[src/rtl/rc_pkg.sv]
// Shared route-compute definitions: port indices, one-hot port codes, routing modes,
// lookahead direction codes, skid-buffer states and the route result record.
// Pure declarations; no logic.
package rc_pkg;

   // Port indices into the 5-bit one-hot port vectors
   localparam int PORT_N    = 0;   // y+1
   localparam int PORT_E    = 1;   // x+1
   localparam int PORT_S    = 2;   // y-1
   localparam int PORT_W    = 3;   // x-1
   localparam int PORT_L    = 4;   // local ejection
   localparam int NUM_PORTS = 5;

   localparam logic [NUM_PORTS-1:0] OH_N = 5'b1 << PORT_N;
   localparam logic [NUM_PORTS-1:0] OH_E = 5'b1 << PORT_E;
   localparam logic [NUM_PORTS-1:0] OH_S = 5'b1 << PORT_S;
   localparam logic [NUM_PORTS-1:0] OH_W = 5'b1 << PORT_W;
   localparam logic [NUM_PORTS-1:0] OH_L = 5'b1 << PORT_L;

   // Dimension order
   localparam int MODE_XY = 0;
   localparam int MODE_YX = 1;

   // Lookahead direction codes on in_outdir
   localparam logic [1:0] DIR_N = 2'd0;
   localparam logic [1:0] DIR_E = 2'd1;
   localparam logic [1:0] DIR_S = 2'd2;
   localparam logic [1:0] DIR_W = 2'd3;

   // Skid buffer occupancy
   typedef enum logic [1:0] {
      BUF_EMPTY = 2'd0,
      BUF_ONE   = 2'd1,
      BUF_TWO   = 2'd2
   } buf_state_e;

   // One route decision
   typedef struct packed {
      logic                 err;
      logic [NUM_PORTS-1:0] alt;
      logic [NUM_PORTS-1:0] prefer;
   } route_t;

endpackage

[src/rtl/rc_compute.sv]
// Purpose: dimension-ordered route decision (preferred + alternate port) for one destination.
// Latency: purely combinational, zero cycles.
// Backpressure: none; the caller registers and flow-controls the result.
module rc_compute
   import rc_pkg::*;
#(
   parameter int MESH_X    = 4,
   parameter int MESH_Y    = 4,
   parameter int COORD_W   = 3,
   parameter int CURR_X    = 0,
   parameter int CURR_Y    = 0,
   parameter int MODE      = 0,
   parameter int LOOKAHEAD = 0
) (
   input  logic [2*COORD_W-1:0] dst,
   input  logic [1:0]           outdir,
   output route_t               route
);

   // Signed ints so a lookahead step off row/column 0 becomes -1 and is caught as off-mesh
   int dst_x;
   int dst_y;
   int ref_x;
   int ref_y;
   logic off_mesh;
   logic range_err;
   logic x_diff;
   logic y_diff;
   logic [NUM_PORTS-1:0] x_port;
   logic [NUM_PORTS-1:0] y_port;

   // Reference point, error detection and dimension-ordered port selection
   always_comb begin
      dst_x = int'(dst[COORD_W-1:0]);
      dst_y = int'(dst[2*COORD_W-1:COORD_W]);
      ref_x = CURR_X;
      ref_y = CURR_Y;
      if (LOOKAHEAD != 0) begin
         case (outdir)
            DIR_N:   ref_y = CURR_Y + 1;
            DIR_E:   ref_x = CURR_X + 1;
            DIR_S:   ref_y = CURR_Y - 1;
            default: ref_x = CURR_X - 1;
         endcase
      end

      off_mesh  = (ref_x < 0) || (ref_x >= MESH_X) || (ref_y < 0) || (ref_y >= MESH_Y);
      range_err = (dst_x >= MESH_X) || (dst_y >= MESH_Y);

      x_port = (dst_x > ref_x) ? OH_E : OH_W;
      y_port = (dst_y > ref_y) ? OH_N : OH_S;
      x_diff = (dst_x != ref_x);
      y_diff = (dst_y != ref_y);

      route = '0;
      if (off_mesh || range_err) begin
         route.err = 1'b1;
      end else if (!x_diff && !y_diff) begin
         route.prefer = OH_L;
      end else if (MODE == MODE_YX) begin
         route.prefer = y_diff ? y_port : x_port;
         route.alt    = (x_diff && y_diff) ? x_port : '0;
      end else begin
         route.prefer = x_diff ? x_port : y_port;
         route.alt    = (x_diff && y_diff) ? y_port : '0;
      end
   end

endmodule

[src/rtl/rc_pipe.sv]
// Purpose: registered route-compute stage with a 2-entry skid buffer and error statistics.
// Latency: 1 cycle from acceptance to out_valid when the buffer is empty; 1 result/cycle sustained.
// Backpressure: in_ready is registered and drops only when both entries hold unconsumed results.
module rc_pipe
   import rc_pkg::*;
#(
   parameter int MESH_X    = 4,
   parameter int MESH_Y    = 4,
   parameter int COORD_W   = 3,
   parameter int CURR_X    = 0,
   parameter int CURR_Y    = 0,
   parameter int MODE      = 0,
   parameter int LOOKAHEAD = 0,
   parameter int TAG_W     = 8
) (
   input  logic                 clk,
   input  logic                 reset,
   input  logic                 in_valid,
   output logic                 in_ready,
   input  logic [2*COORD_W-1:0] in_dst,
   input  logic [1:0]           in_outdir,
   input  logic [TAG_W-1:0]     in_tag,
   output logic                 out_valid,
   input  logic                 out_ready,
   output logic [4:0]           out_prefer,
   output logic [4:0]           out_alt,
   output logic                 out_err,
   output logic [TAG_W-1:0]     out_tag,
   output logic                 err_sticky,
   output logic [7:0]           err_cnt
);

   route_t     in_route;
   buf_state_e state_q, state_d;
   logic       in_ready_q, in_ready_d;
   route_t     r0_q, r0_d, r1_q, r1_d;        // entry 0 is the head presented on the outputs
   logic [TAG_W-1:0] t0_q, t0_d, t1_q, t1_d;
   logic       err_sticky_q, err_sticky_d;
   logic [7:0] err_cnt_q, err_cnt_d;
   logic       acc;
   logic       con;

   rc_compute #(
      .MESH_X    (MESH_X),
      .MESH_Y    (MESH_Y),
      .COORD_W   (COORD_W),
      .CURR_X    (CURR_X),
      .CURR_Y    (CURR_Y),
      .MODE      (MODE),
      .LOOKAHEAD (LOOKAHEAD)
   ) u_compute (
      .dst    (in_dst),
      .outdir (in_outdir),
      .route  (in_route)
   );

   assign acc        = in_valid && in_ready_q;
   assign con        = out_valid && out_ready;
   assign in_ready   = in_ready_q;
   assign out_valid  = (state_q != BUF_EMPTY);
   assign out_prefer = r0_q.prefer;
   assign out_alt    = r0_q.alt;
   assign out_err    = r0_q.err;
   assign out_tag    = t0_q;
   assign err_sticky = err_sticky_q;
   assign err_cnt    = err_cnt_q;

   // Occupancy FSM, entry load/shift and error statistics
   always_comb begin
      state_d      = state_q;
      r0_d         = r0_q;
      t0_d         = t0_q;
      r1_d         = r1_q;
      t1_d         = t1_q;
      err_sticky_d = err_sticky_q;
      err_cnt_d    = err_cnt_q;

      case (state_q)
         BUF_EMPTY: begin
            if (acc) begin
               r0_d    = in_route;
               t0_d    = in_tag;
               state_d = BUF_ONE;
            end
         end
         BUF_ONE: begin
            if (acc && con) begin
               r0_d = in_route;
               t0_d = in_tag;
            end else if (acc) begin
               r1_d    = in_route;
               t1_d    = in_tag;
               state_d = BUF_TWO;
            end else if (con) begin
               state_d = BUF_EMPTY;
            end
         end
         BUF_TWO: begin
            // in_ready is low here, so only a consume can happen
            if (con) begin
               r0_d    = r1_q;
               t0_d    = t1_q;
               state_d = BUF_ONE;
            end
         end
         default: state_d = BUF_EMPTY;
      endcase

      if (acc && in_route.err) begin
         err_sticky_d = 1'b1;
         if (err_cnt_q != 8'hFF) begin
            err_cnt_d = err_cnt_q + 8'd1;
         end
      end

      in_ready_d = (state_d != BUF_TWO);
   end

   // State registers with synchronous reset that also drops any buffered results
   always_ff @(posedge clk) begin
      if (reset) begin
         state_q      <= BUF_EMPTY;
         in_ready_q   <= 1'b1;
         r0_q         <= '0;
         t0_q         <= '0;
         r1_q         <= '0;
         t1_q         <= '0;
         err_sticky_q <= 1'b0;
         err_cnt_q    <= 8'd0;
      end else begin
         state_q      <= state_d;
         in_ready_q   <= in_ready_d;
         r0_q         <= r0_d;
         t0_q         <= t0_d;
         r1_q         <= r1_d;
         t1_q         <= t1_d;
         err_sticky_q <= err_sticky_d;
         err_cnt_q    <= err_cnt_d;
      end
   end

endmodule

[config.mk]
export PLATFORM = asap7
export DESIGN_NAME = rc_pipe
export DESIGN_NICKNAME = d
export VERILOG_FILES = /design/src/rtl/rc_pkg.sv /design/src/rtl/rc_compute.sv /design/src/rtl/rc_pipe.sv
export SDC_FILE = /design/constraint.sdc
export NUM_CORES = 1
export LEC_CHECK = 0
export ABC_CLOCK_PERIOD_IN_PS = 260
export BUFFER_PORTS_ARGS = -buffer_cell BUFx2_ASAP7_75t_R
export CAP_MARGIN = 30
export CORE_ASPECT_RATIO = 0.6
export CORE_MARGIN = 2
export CORE_UTILIZATION = 55
export CORNER = BC
export CTS_CLUSTER_DIAMETER = 5
export DETAILED_ROUTE_END_ITERATION = 8
export PLACE_DENSITY = 0.79
export SLEW_MARGIN = 20
export SYNTH_ARGS = -nofsm -noshare
export SYNTH_HDL_FRONTEND = slang
export SYNTH_HIERARCHICAL = 1
export SYNTH_MINIMUM_KEEP_SIZE = 0
export SYNTH_SLANG_ARGS = --single-unit
[constraint.sdc]
# times in ps, capacitances in fF
create_clock -name clk -period 260 [get_ports clk]
set_clock_uncertainty 10 [all_clocks]
set_input_delay 13 -clock clk [delete_from_list [all_inputs] [get_ports clk]]
set_output_delay 13 -clock clk [all_outputs]
set_load 3 [all_outputs]
[asap7_excerpts/config.mk]
# From asap7/config.mk (excerpt)
# A value set with ?= is a default, which the design's own settings replace.
export DONT_USE_CELLS          = *x1p*_ASAP7* *xp*_ASAP7*
export DONT_USE_CELLS          += SDF* ICG*
export MIN_ROUTING_LAYER       ?= M2
export MIN_CLK_ROUTING_LAYER   ?= M4
export MAX_ROUTING_LAYER       ?= M7
[asap7_excerpts/tech.lef]
# From asap7/lef/asap7_tech_1x_201209.lef (excerpt)
LAYER M1
  TYPE ROUTING ;
  DIRECTION VERTICAL ;
  PITCH 0.036 ;
  WIDTH 0.018 ;
END M1
LAYER M2
  TYPE ROUTING ;
  DIRECTION HORIZONTAL ;
  WIDTH 0.018 ;
  PITCH 0.045 0.036 ;
END M2
LAYER M3
  TYPE ROUTING ;
  DIRECTION VERTICAL ;
  PITCH 0.036 ;
  WIDTH 0.018 ;
END M3
LAYER M4
  TYPE ROUTING ;
  DIRECTION HORIZONTAL ;
  PITCH 0.048 ;
  WIDTH 0.024 ;
END M4
LAYER M5
  TYPE ROUTING ;
  DIRECTION VERTICAL ;
  PITCH 0.048 ;
  WIDTH 0.024 ;
END M5
LAYER M6
  TYPE ROUTING ;
  DIRECTION HORIZONTAL ;
  PITCH 0.064 ;
  WIDTH 0.032 ;
END M6
LAYER M7
  TYPE ROUTING ;
  DIRECTION VERTICAL ;
  PITCH 0.064 ;
  WIDTH 0.032 ;
  TYPE ROUTING ;
  DIRECTION VERTICAL ;
END M7
# From asap7/lef/asap7sc7p5t_28_R_1x_220121a.lef (excerpt)
SITE asap7sc7p5t
  CLASS CORE ;
  SIZE 0.054 BY 0.270 ;
END asap7sc7p5t
[asap7_excerpts/setRC.tcl]
# From asap7/setRC.tcl (excerpt)
# Resistance in kohm and capacitance in fF, per um of wire. Final timing uses extracted values instead.
set_layer_rc -layer M2 -resistance 4.62311E-02 -capacitance 1.84542E-01
set_layer_rc -layer M3 -resistance 3.63251E-02 -capacitance 1.53955E-01
set_layer_rc -layer M4 -resistance 2.03083E-02 -capacitance 1.89434E-01
set_layer_rc -layer M5 -resistance 1.93005E-02 -capacitance 1.71593E-01
set_layer_rc -layer M6 -resistance 1.18619E-02 -capacitance 1.76146E-01
set_layer_rc -layer M7 -resistance 1.25311E-02 -capacitance 1.47030E-01
set_wire_rc -signal -resistance 3.23151E-02 -capacitance 1.73323E-01
set_wire_rc -clock -resistance 5.13971E-02 -capacitance 1.44549E-01
[asap7_excerpts/cells.lib]
/* An excerpt, not the whole library; the values are those that the flow read. Cells: for some kinds
   of gate, the type with the most instances after synthesis of run 1. It also covers part of the
   worst setup path after synthesis of run 1. Delay tables are given for some arcs of that path. The
   other tables are samples, cut to their first index points. Units and nominal conditions, the same
   in each file, are given once. Other cells, attributes and tables are omitted. */
/* asap7/lib/NLDM/asap7sc7p5t_INVBUF_RVT_FF_nldm_220122.lib.gz */
library (asap7sc7p5t_INVBUF_RVT_FF_nldm_211120) {
  delay_model : table_lookup;
  capacitive_load_unit (1,ff);
  leakage_power_unit : "1pW";
  time_unit : "1ps";
  voltage_unit : "1V";
  nom_temperature : 0;
  nom_voltage : 0.77;
  operating_conditions (PVT_0P77V_0C) {
    process : 1;
    temperature : 0;
    voltage : 0.77;
  }
  lu_table_template (delay_template_7x7_x1) {
    variable_1 : input_net_transition;
    variable_2 : total_output_net_capacitance;
  }
  cell (BUFx2_ASAP7_75t_R) {
    area : 0.0729;
    leakage_power () {
      value : 86.9786;
    }
    pin (Y) {
      direction : output;
      function : "A";
      max_capacitance : 92.16;
    }
    pin (A) {
      direction : input;
      capacitance : 0.577042;
      rise_capacitance : 0.577042;
      fall_capacitance : 0.576706;
    }
  }
  cell (BUFx3_ASAP7_75t_R) {
    area : 0.08748;
    pin (Y) {
      direction : output;
      function : "A";
      max_capacitance : 92.16;
      timing () {
        related_pin : "A";
        timing_sense : positive_unate;
        timing_type : combinational;
        cell_fall (delay_template_7x7_x1) {
          index_1 ("5, 10, 20, 40, 80, 160, 320");
          index_2 ("1.44, 2.88, 5.76, 11.52, 23.04, 46.08, 92.16");
          values ( \
            "12.1753, 13.7857, 16.5021, 21.2998, 30.376, 48.2728, 83.9723", \
            "13.7892, 15.4008, 18.1104, 22.91, 31.9999, 49.9048, 85.5989", \
            "16.8735, 18.4813, 21.196, 26.0084, 35.091, 52.977, 88.6855", \
            "21.4569, 23.1935, 26.0286, 30.9357, 40.0614, 57.9568, 93.6266", \
            "27.9178, 29.7985, 32.795, 37.8172, 47.0131, 64.9496, 100.498", \
            "36.7644, 38.8452, 42.1467, 47.4446, 56.6964, 74.5096, 110.114", \
            "49.6091, 51.953, 55.6697, 61.3955, 71.0156, 88.8578, 124.479" \
          );
        }
      }
    }
    pin (A) {
      direction : input;
      capacitance : 0.693513;
      rise_capacitance : 0.693366;
      fall_capacitance : 0.693513;
    }
  }
  cell (INVx1_ASAP7_75t_R) {
    area : 0.04374;
    leakage_power () {
      value : 32.6162;
    }
    pin (Y) {
      direction : output;
      function : "!A";
      max_capacitance : 46.08;
    }
    pin (A) {
      direction : input;
      capacitance : 0.683716;
      rise_capacitance : 0.683678;
      fall_capacitance : 0.683716;
    }
  }
}
/* asap7/lib/NLDM/asap7sc7p5t_SIMPLE_RVT_FF_nldm_211120.lib.gz */
library (asap7sc7p5t_SIMPLE_RVT_FF_nldm_250407) {
  lu_table_template (delay_template_7x7) {
    variable_1 : input_net_transition;
    variable_2 : total_output_net_capacitance;
  }
  cell (OR3x1_ASAP7_75t_R) {
    area : 0.08748;
    cell_leakage_power : 72.8067;
    leakage_power () {
      value : 72.8067;
    }
    pin (Y) {
      direction : output;
      function : "(A) + (B) + (C)";
      max_capacitance : 46.08;
    }
    pin (A) {
      direction : input;
      capacitance : 0.653695;
      rise_capacitance : 0.653695;
      fall_capacitance : 0.652467;
    }
    pin (B) {
      direction : input;
      capacitance : 0.613187;
      rise_capacitance : 0.60146;
      fall_capacitance : 0.613187;
    }
    pin (C) {
      direction : input;
      capacitance : 0.646268;
      rise_capacitance : 0.633163;
      fall_capacitance : 0.646268;
    }
  }
  cell (OR4x1_ASAP7_75t_R) {
    area : 0.10206;
    pin (Y) {
      direction : output;
      function : "(A) + (B) + (C) + (D)";
      max_capacitance : 46.08;
      timing () {
        related_pin : "D";
        timing_sense : positive_unate;
        timing_type : combinational;
        cell_fall (delay_template_7x7) {
          index_1 ("5, 10, 20, 40, 80, 160, 320");
          index_2 ("0.72, 1.44, 2.88, 5.76, 11.52, 23.04, 46.08");
          values ( \
            "25.4774, 28.3551, 33.0621, 40.9857, 55.1036, 82.0395, 135.341", \
            "26.2724, 29.148, 33.85, 41.7729, 55.8902, 82.8226, 136.125", \
            "27.7786, 30.6621, 35.3639, 43.2724, 57.4055, 84.3501, 137.654", \
            "30.1552, 33.0999, 37.8695, 45.8455, 59.9948, 86.9274, 140.229", \
            "33.5614, 36.5843, 41.473, 49.6212, 63.9987, 91.0379, 144.367", \
            "39.403, 42.5948, 47.7187, 56.1561, 70.6351, 97.8213, 151.307", \
            "50.4451, 53.9127, 59.4377, 68.282, 83.3181, 110.779, 164.325" \
          );
        }
      }
    }
    pin (A) {
      direction : input;
      capacitance : 0.65693;
      rise_capacitance : 0.65693;
      fall_capacitance : 0.65538;
    }
    pin (B) {
      direction : input;
      capacitance : 0.613645;
      rise_capacitance : 0.602144;
      fall_capacitance : 0.613645;
    }
    pin (C) {
      direction : input;
      capacitance : 0.612334;
      rise_capacitance : 0.599666;
      fall_capacitance : 0.612334;
    }
    pin (D) {
      direction : input;
      capacitance : 0.630443;
      rise_capacitance : 0.61667;
      fall_capacitance : 0.630443;
    }
  }
}
/* asap7/lib/NLDM/asap7sc7p5t_SEQ_RVT_FF_nldm_220123.lib */
library (asap7sc7p5t_SEQ_RVT_FF_nldm_220123) {
  power_lut_template (passive_power_template_7x1) {
    variable_1 : input_transition_time;
  }
  cell (DFFHQNx1_ASAP7_75t_R) {
    area : 0.2916;
    leakage_power () {
      value : 150.698;
    }
    pin (QN) {
      direction : output;
      function : "IQN";
      max_capacitance : 46.08;
    }
    pin (CLK) {
      direction : input;
      capacitance : 0.52201;
      rise_capacitance : 0.517449;
      fall_capacitance : 0.52201;
      internal_power () {
        when : "(!D * !QN)";
        fall_power (passive_power_template_7x1) {
          index_1 ("5, 10, 20");
          values ( \
            "0.729938, 0.724046, 0.718802" \
          );
        }
      }
    }
    pin (D) {
      direction : input;
      capacitance : 0.62135;
      rise_capacitance : 0.62135;
      fall_capacitance : 0.619256;
    }
    ff (IQN,IQNN) {
      clocked_on : "CLK";
      next_state : "!D";
    }
  }
}
**Word level (Yosys, flattened, before mapping)**

Index checks and enable logic that the tools add are counted.

- Flip-flop bits (word level): 50
- Word-level logic and storage cells: 64
- Input port bits: 20
- Output and inout bits: 30

- Add/sub/neg operators: 1
- Multiplexer cells: 22
- $lt $le $gt $ge: 4
- Equal/unequal tests: 7
- Bitwise gates (word level): 1
- Reduce and logical (&&, ||, !) cells: 17

Operators by type and width:

| operator | count |
|---|---|
| two-way mux 11 bit | 3 |
| one-hot mux 11 bit (3 select lines) | 1 |
| two-way mux 8 bit | 3 |
| one-hot mux 8 bit (3 select lines) | 1 |
| two-way mux 5 bit | 4 |
| two-way mux 10 bit | 1 |
| two-way mux 2 bit | 5 |
| nonzero test 3 bit | 3 |
| adder 8 x 1 -> 8 bit, second input constant | 1 |
| inequality test 2 bit, second input constant | 4 |
| inequality test 8 bit, second input constant | 1 |
| greater-or-equal comparator 3 bit, second input constant | 2 |
| > comparator 3 x 1 -> 1 bit, second input constant | 2 |
| logical AND 1 bit | 6 |
| one-hot mux 2 bit (3 select lines) | 1 |
| two-way mux 4 bit | 1 |
| AND reduction 4 bit | 1 |
| two-way mux 3 bit | 1 |
| AND reduction 3 bit | 1 |
| equality test 2 x 1 -> 1 bit, second input constant | 1 |
| equality test 2 bit, second input constant | 1 |
| logical NOT 1 bit | 2 |
| logical NOT 2 bit | 1 |
| AND reduction 2 bit | 1 |
| other kinds (4) | 4 |

**Logic depth before layout (Yosys ltp)**

Gate-level depths: netlist of run 1.

- Word-level depth: 7
- Mapped depth: 7
- Mapped depth without buffers: 6

**Hierarchy**

Netlist of run 1, hierarchy kept.

Modules (own cells, without submodules):

| module | area an instance (um^2) | seq. area each (um^2) | instances | cells an instance |
|---|---|---|---|---|
| rc_pipe | 36.217 | 14.580 | 1 | 285 |
| rc_compute | 1.371 | 0.000 | 1 | 17 |

**Least setup slack after synthesis of run 1**

OpenSTA, ideal clock, no wires.

- Kind: register -> register
- From: reg in_ready_q (netlist: in_ready)
- To: reg r0_q, in the netlist out_alt[0]
- Required time: 235.1 ps
- Clock period less this slack: 180.5 ps
- Arrival time: 155.6 ps
- Buffers on the path: 2
- Stages on the path, launching flop included: 7
- Path slack: 79.5 ps
- Setup time: 14.9 ps
- Cells stage by stage: DFFHQNx1 -> INVx2 -> AND4x2 -> BUFx3 -> BUFx4f -> OR4x1 -> OAI21x1

- Longest elaborated chain between the ends: 4
- Elaborated cells on any way between the ends: 5
- Those cells by class: 2 x eq/ne; 3 x reduce/logical

RTL lines:

| item | RTL line | RTL |
|---|---|---|
| start, declared | rc_pipe.sv:35 | `logic in_ready_q, in_ready_d;` |
| start signal, assigned | rc_pipe.sv:132 | `in_ready_q <= in_ready_d;` |
| logical AND 1 bit (*) | rc_pipe.sv:57 | `assign acc = in_valid && in_ready_q;` |
| logical AND 1 bit | rc_pipe.sv:87 | `if (acc && con) begin` |
| inequality test 2 bit (no source line) | n/a |  |
| AND reduction 4 bit (no source line) (*) | n/a |  |
| end signal, assigned | rc_pipe.sv:133 | `r0_q <= r0_d;` |
| end, declared | rc_pipe.sv:36 | `route_t r0_q, r0_d, r1_q, r1_d;` |

Every way passes the cells marked *; elsewhere a longest branch is shown, timed or not.
A chain may end at the register's enable or synchronous reset.

**Worst setup path after layout of run 1**

- From: reg in_ready_q (netlist: in_ready)
- To: reg r0_q, in the netlist out_prefer[4]

Same word-level chain as after synthesis.

**Use of the excerpt's cells after synthesis of run 1**

Cells by type:

| cell | count | area (um^2) |
|---|---|---|
| DFFHQNx1 | 50 | 14.580 |
| INVx1 | 35 | 1.531 |
| OR3x1 | 24 | 2.100 |
| OR4x1 | 23 | 2.347 |
| BUFx2 | 23 | 1.677 |
| BUFx3 | 4 | 0.350 |
| other types (20) | 143 | 15.003 |
| total | 302 | 37.587 |

**Worst setup path after synthesis of run 1, arc by arc**

OpenSTA, ideal clock, no wires.

- Kind: register -> register
- Clock arrival at the launching flip-flop: 0.0 ps

Arc by arc:

| cell | timing arc | edge in and out | input slew (ps) | fanout | load capacitance (fF) | cell delay (ps) |
|---|---|---|---|---|---|---|
| DFFHQNx1 | CLK to QN | rise to rise | 0.0 | 6 | 4.20 | 45.2 |
| INVx2 | A to Y | rise to fall | 33.3 | 6 | 6.57 | 18.1 |
| AND4x2 | A to Y | fall to fall | 23.0 | 2 | 2.92 | 19.6 |
| BUFx3 | A to Y | fall to fall | 10.6 | 10 | 6.76 | 19.1 |
| BUFx4f | A to Y | fall to fall | 14.4 | 10 | 6.30 | 18.4 |
| OR4x1 | D to Y | fall to fall | 11.3 | 1 | 1.38 | 29.1 |
| OAI21x1 | B to Y | fall to rise | 13.5 | 1 | 0.62 | 6.2 |

- Arrival time: 155.6 ps
- Required time: 235.1 ps
- Path slack: 79.5 ps

==> results.toml, run 1 <==
[run_status]
status = "complete, no violations"

[drt]
drt-m2-wl_um = 315
route.m4.wl_um = 87
dr_wl_m3_um = 314
dr.pass1.iters = 4
vias_per_cell = 6.95
drt_iter0_drc = 96
detail-route-antenna-nets = 0
drc_errors = 0
num_vias = 2837
routed_wl_um = 747
post_drt_wl_per_cell_um = 1.83

[critical_path]
crit_fanout = 20
r2r-start = "in_ready"
regToRegEndpoint = "out_prefer[4]"
r2r_setup_slack_ps = 36
cp.required_ps = 280
start_kind = "register"
critPathCaptureType = "register"
cp.arrival_ps = 244
worstRegToRegCells = 4
critical_path_class = "register to register"

[timing]
slew_viol_final = 0
tns_ps = 0
final-hold-violation-count = 0
finalSetupViolCount = 0
rsz0062_at_grt = "false"
setup_ws_ps = 36.3
max_freq_mhz = 4470
fin_crit_ps = 224
slew-limit-headroom_pct = 64.1
period_share_pct = 86.0
worst_slew_pin_slew_ps = 115

[die]
pin_count = 50
fp-row-count = 23
fp.dieH_um = 10.4
die_w_um = 14.7
core_area_um2 = 65.7
start_util_pct = 57.2
die_area_um2 = 153

[logic_synthesis]
synth-seq-cells = 50
synth.top_cell.area_share_pct = 38.8
synth.cell_area_um2 = 37.6
seq_area_frac_synth_pct = 38.8
synthCells = 302
syn_area_per_cell_um2 = 0.124
yosys_warnings = 33
synth_cell_types = 26
yosysTopAreaCell = "DFFHQNx1"
netlist_top_cells_area = "DFFHQNx1, OA211x2, OR4x1, AOI21x1, OAI21x1"

[cts]
postCtsSetupBuffers = 0
clk_latency_ps = 43
clkSinkCount = 50
root_buffer = "BUFx2"
clk_pin_slew_ps = 32
cts_made_buffers = 5
cts_buffer_depth = 2
htree_levels = 2
cts_tree = "built"

[power]
power_density_nw_per_um2 = 14200
total_power_uw = 615
p_seq_share_pct = 51.8
switching_share_pct = 28.0
leakagePower_uw = 0.0262
combinationalPowerShare_pct = 18.8
clkPwrFrac_pct = 29.4
peakVddDrop_mv = 8.10
p_int_uw = 443
power_switching_uw = 172

[final_layout]
area_growth_pct = 15.2
regArea_um2 = 14.6
multiInputGateArea_um2 = 18.8
most-common-layout-cells = "BUFx2, DFFHQNx1, INVx1"
drive_gt1_share_pct = 34.0
final_cells = 408
final_cell_area_um2 = 43.3
nFillCells = 365
nets = 381
n_antenna_cell = 0
final_common_cell = "BUFx2"

[global_routing]
grt_usage_pct = 5.98
grt_pass1_vias = 2437
overflow = 0
grt_max_degree = 46
grt_pass1_wl_um = 1210

[worst_hold_path]
hp-class = "primary input to register"
hp-start = "in_dst[5]"
min_path_cells = 4
hold_path_end = "r1_q[0]"

[place]
preCtsSetupSlack_ps = 48.8
place_area_um2 = 40.6
place_congestion = 0.533
portBuffers = 47
hpwl_um = 520
dpl.cell_count = 376

[job]
cap_violations = 0
[critical path: stages, from the launching register on]
cell	delay, ps
DFFHQNx1	54
INVx2	18
AND4x2	52
NOR2x2	49
OAI21x1	20
[state kept, by name, indices dropped and copies added, names as in the netlist, 2 cells and up]
signal,cells
out_tag,8
state_q,2
r1_q,11
out_alt,5
t1_q,8
err_cnt,8
out_prefer,5
[kinds of logic after synthesis]
group	share of synthesized area, %
buffers and inverters	11.1
flip-flops	38.8
other	0.116
AND/OR/NAND/NOR	27.0
AO/OA/AOI/OAI	23.0
[per-layer routing]
layer | track usage, % | vias up | share of wire (%)
M7 | 0 | - | 0
M6 | 0 | 0 | 0
M5 | 1.72 | 0 | 4.0
M4 | 2.59 | 30 | 12
M3 | 9.51 | 182 | 42
M2 | 15.6 | 1468 | 42
M1 | - | 1157 | -
[Yosys cell counts]
library cell,count
BUFx3,4
OR4x1,23
OA21x2,7
AO21x1,3
DFFHQNx1,50
BUFx4f,1
AOI211x1,2
INVx1,35
AO21x2,1
OAI21x1,20
OR4x2,1
AOI21x1,20
OR3x1,24
AND4x2,1
OR2x2,3
BUFx2,23
INVx2,1
BUFx6f,3
NAND2x1,22
AND3x1,20
NOR2x1,9
OA211x2,22
TIELOx1,1
AND5x1,3
NOR2x2,1
OR5x1,2
[how the worst max path moves through the flow]
stage,from,slack [ps],to,cells after the start
floorplan,in_ready,79,out_alt[0],6
global route,in_ready,26,out_alt[3],4
global placement,in_ready,50,out_tag[5],4
finish,in_ready,36,out_prefer[4],4
CTS,in_ready,42,out_tag[1],4
detailed placement,in_ready,49,out_alt[4],4
[power groups by stage]
stage          combinational [uW]  sequential [uW]  clock (uW)
2_1_floorplan                90.0              329           0
3_3_place_gp                  107              329           0
3_5_place_dp                  108              330           0
4_1_cts                       116              319         181
5_1_grt                       122              320         190
6_report                      116              319         181
[repair_timing]
action	4_1_cts	5_1_grt
resized for setup	0	0
hold buffers	22	2
hold endpoints to repair	22	1
[layout make-up]
class,instances,area share (%)
Tie cell,6,0.606
Clock buffer,7,2.02
Clock inverter,1,0.168
Timing Repair Buffer,78,13.4
Sequential cell,50,33.7
Tap cell,46,3.10
Multi-Input combinational cell,184,43.4
Inverter,36,3.67
[metrics by stage]
stage / utilization [%] / hold WS (ps)
3_3_place_gp: 61.8 / 26.2
6_report: 65.9 / 1.23
2_1_floorplan: - / 14.1
5_1_grt: 65.9 / 0.190
3_5_place_dp: 61.8 / 26.7
4_1_cts: 65.7 / 0.584
Note: power is estimated with default switching activity, not from simulation.
==> run 2: changes to the inputs <==
- CTS_BUF_LIST: default -> BUFx4_ASAP7_75t_R BUFx8_ASAP7_75t_R
==> run 2 against run 1 <==
Worst hold slack lost 0.44 ps. Clock power decreased by 14%. Combinational power about the same. Global-route usage barely moved. Critical path type unchanged. Largest power group unchanged. Highest routed layer unchanged.
==> results.toml, run 2 (synthesized netlist as in run 1, its figures left out) <==
[run_status]
status = "complete, no violations"

[die]
fp.dieH_um = 10.4
start_util_pct = 57.2
pin_count = 50
core_area_um2 = 65.7
die_area_um2 = 153
die_w_um = 14.7
fp-row-count = 23

[final_layout]
most-common-layout-cells = "BUFx2, DFFHQNx1, INVx1"
nFillCells = 370
final_common_cell = "BUFx2"
nets = 381
largest-register = "r1_q"
postLayoutCoreUtil_pct = 65.6
drive_gt1_share_pct = 34.0
n_antenna_cell = 0
area_growth_pct = 14.7
largest_reg_flops = 11
final_cell_area_um2 = 43.1

[timing]
max_freq_mhz = 4530
period_share_pct = 84.8
rsz0062_at_grt = "false"
setup_ws_ps = 39.4
slew-limit-headroom_pct = 65.7
fin_crit_ps = 221
finalSetupViolCount = 0
slew_viol_final = 0
worst_slew_pin_slew_ps = 110
tns_ps = 0
final-hold-violation-count = 0

[place]
place_area_um2 = 40.6
place_congestion = 0.533
preCtsSetupSlack_ps = 48.8
portBuffers = 47
hpwl_um = 520

[power]
combinationalPowerShare_pct = 19.7
p_int_uw = 418
power_density_nw_per_um2 = 13600
peakVddDrop_mv = 8.11
leakagePower_uw = 0.0260
power_switching_uw = 171
switching_share_pct = 29.0
clkPwrFrac_pct = 26.3
p_seq_share_pct = 54.1

[global_routing]
overflow = 0
grt_usage_pct = 6.01
grt_max_degree = 46
grt_pass1_wl_um = 1220
grt_pass1_vias = 2453

[cts]
postCtsSetupBuffers = 0
cts_resized = 0
clkSinkCount = 50
clk_latency_ps = 43
cts_buffer_depth = 2
cts_tree = "built"
cts_made_buffers = 5
htree_levels = 2
clk_pin_slew_ps = 20
root_buffer = "BUFx4"
hold_buffers = 24

[drt]
dr.pass1.iters = 4
drt-m2-wl_um = 311
dr_wl_m3_um = 312
routed_wl_um = 738
vias_per_cell = 6.94
post_drt_wl_per_cell_um = 1.81
num_vias = 2832
drt_iter0_drc = 101
drc_errors = 0
route.m4.wl_um = 84
detail-route-antenna-nets = 0

[worst_hold_path]
hp-class = "primary input to register"

[critical_path]
critPathCaptureType = "register"
critical_path_class = "register to register"
start_kind = "register"
cp.required_ps = 281
cp.arrival_ps = 242
crit_fanout = 20

[job]
cap_violations = 0
run 2: final timing paths:
path                            startpoint          to  slack (ps)  cells past startpoint
worst min-delay path             in_dst[5]     r1_q[0]         0.8                      4
worst min register to register  err_sticky  err_sticky          27                      1
worst max-delay path              in_ready  out_alt[4]          39                      4
worst max register to register    in_ready  out_alt[4]          39                      4
run 2: area by class of cell:
class | instances | area [um^2] | share of cell area (%)
clock buffer | 6 | 0.612 | 1.42
clock inverter | 2 | 0.160 | 0.372
inverter | 36 | 1.59 | 3.68
multi-input combinational | 184 | 18.8 | 43.6
sequential | 50 | 14.6 | 33.8
tap | 46 | 1.34 | 3.11
tie | 6 | 0.262 | 0.609
timing repair buffer | 78 | 5.79 | 13.4
run 2: power groups by stage:
stage	Combinational [uW]	Clock, uW	Sequential (uW)
floorplan	90.0	0	329
global placement	107	0	329
detailed placement	108	0	330
CTS	116	157	318
global route	122	165	319
finish	116	155	318
run 2: critical path, stage by stage (launching register included):
cell	delay [ps]
DFFHQNx1	52
INVx2	18
AND4x2	52
NOR2x2	49
OAI21x1	20
run 2: stage by stage:
stage          hold slack [ps]  std cells  power [uW]
6_report                 0.791        408         588
5_1_grt                  0.815        408         606
4_1_cts                  0.182        408         591
3_5_place_dp              26.7        376         438
3_3_place_gp              26.2        376         437
2_1_floorplan             14.1        307         419
run 2: routing by layer:
layer / vias to the layer above / GRT usage [%] / share of wire, %
M7: - / 0 / 0
M6: 0 / 0 / 0
M5: 0 / 1.72 / 3.9
M4: 32 / 2.44 / 11
M3: 175 / 9.58 / 42
M2: 1468 / 15.9 / 42
M1: 1157 / - / -
==> run 3: changes to the inputs <==
- ABC_CLOCK_PERIOD_IN_PS: 260 -> 180
- CORE_UTILIZATION: 55 -> 53
- clock period: 260 -> 180 ps (I/O delays scaled with it)
==> run 3 against run 2 <==
Combinational power rose by 60%. Utilization rose by 2.7 points. Sequential power rose by 44%. Critical endpoint is now t1_q[4]. Cell area rose by 6.3%. Final cell count rose by 6.9%. Sequential share of layout area fell by 2.0 points. Critical path depth rose by 1. Via count rose by 4.3%.
==> results.toml, run 3 (synthesized netlist as in run 1, its figures left out) <==
[timing]
fin_crit_ps = 177
slew_viol_final = 0
slew-limit-headroom_pct = 77.3
finalSetupViolCount = 0
rsz0062_at_grt = "false"
setup_ws_ps = 3.44
tns_ps = 0
final-hold-violation-count = 0
period_share_pct = 98.1
max_freq_mhz = 5660
worst_slew_pin_slew_ps = 72.5

[global_routing]
grt_usage_pct = 5.87
grt_pass1_wl_um = 1240
grt_max_degree = 46
overflow = 0
grt_pass1_vias = 2560

[final_layout]
most-common-layout-cells = "BUFx2, DFFHQNx1, INVx1"
drive_gt1_share_pct = 39.0
n_antenna_cell = 0
final_common_cell = "BUFx2"
largest-register = "r1_q"
largest_reg_flops = 11
nFillCells = 348
area_growth_pct = 21.9
nets = 409

[worst_hold_path]
hp-class = "primary input to register"

[drt]
post_drt_wl_per_cell_um = 1.76
detail-route-antenna-nets = 0
drt_iter0_drc = 76
vias_per_cell = 6.78
routed_wl_um = 767
dr.pass1.iters = 3
drt-m2-wl_um = 317
route.m4.wl_um = 79
drc_errors = 0
num_vias = 2954
dr_wl_m3_um = 337

[place]
hpwl_um = 539
place_congestion = 0.550
portBuffers = 47
preCtsSetupSlack_ps = 0.529

[die]
die_w_um = 14.9
fp.dieH_um = 10.5
die_area_um2 = 156
fp-row-count = 23
pin_count = 50
core_area_um2 = 67.1
start_util_pct = 56.0

[critical_path]
cp.arrival_ps = 203
cp.required_ps = 206
crit_fanout = 20
critPathCaptureType = "register"
critical_path_class = "register to register"
start_kind = "register"

[power]
leakagePower_uw = 0.0289
peakVddDrop_mv = 13.7
power_density_nw_per_um2 = 18900

[cts]
cts_buffer_depth = 2
cts_tree = "built"
clk_latency_ps = 43
htree_levels = 2
cts_made_buffers = 5
root_buffer = "BUFx4"
clk_pin_slew_ps = 22
clkSinkCount = 50

[job]
cap_violations = 0

[run_status]
status = "complete, no violations"
## run 3: cell type report
type                    count  area [um^2]  share of cell area, %
well taps                  46         1.34                   2.93
clock inverters             3        0.248                  0.541
tie cells                   6        0.262                  0.573
inverters                  36         1.59                   3.47
clock buffers               5        0.510                   1.11
multi-input cells         184         18.8                   41.0
repair buffers            106         8.49                   18.5
flip-flops and latches     50         14.6                   31.8
## run 3: repair_timing
| action | in CTS | in global routing |
|---|---|---|
| endpoints found under the setup margin | 0 | 20 |
| resized for setup | 0 | 1 |
| endpoints found under the hold margin | 41 | 0 |
| hold buffers | 39 | 0 |
| setup buffers | 0 | 2 |
## run 3: critical path, stage by stage (launching register included)
cell	delay, ps
DFFHQNx1	43
OR2x2	24
OR4x1	35
BUFx6f	22
NAND2x1	10
OA211x2	20
## run 3: where the power goes
part / switching, uW / internal [uW] / total (uW)
registers: 13.8 / 445 / 459
logic: 101 / 85.6 / 186
clock network: 145 / 77.7 / 223
## run 3: final timing paths
| check | endpoint | slack, ps | depth (start not counted) | from |
|---|---|---|---|---|
| worst min-delay path | state_q[0] | 7 | 5 | in_valid |
| worst max-delay path | t1_q[4] | 3 | 5 | state_q[0] |
| worst min register to register | err_sticky | 27 | 1 | err_sticky |
| worst max register to register | t1_q[4] | 3 | 5 | state_q[0] |
## run 3: metal layers
| metal | GRT usage (%) | up-vias | share of wire (%) |
|---|---|---|---|
| M1 | - | 1213 | - |
| M2 | 14.6 | 1526 | 41 |
| M3 | 10.4 | 181 | 44 |
| M4 | 1.73 | 34 | 10 |
| M5 | 1.88 | 0 | 4.2 |
| M6 | 0 | 0 | 0 |
| M7 | 0 | - | 0 |
## run 3: stage by stage
| stage | cells | instance area (um^2) | hold slack, ps | utilization, % | power (uW) |
|---|---|---|---|---|---|
| 3_3_place_gp | 387 | 42.0 | 23.2 | 62.7 | 640 |
| 2_1_floorplan | 307 | 37.9 | 10.1 | - | 606 |
| 3_5_place_dp | 387 | 42.0 | 23.4 | 62.7 | 642 |
| 4_1_cts | 434 | 45.6 | 6.16 | 68.0 | 869 |
| 6_report | 436 | 45.8 | 7.05 | 68.3 | 868 |
| 5_1_grt | 436 | 45.8 | 7.90 | 68.3 | 892 |
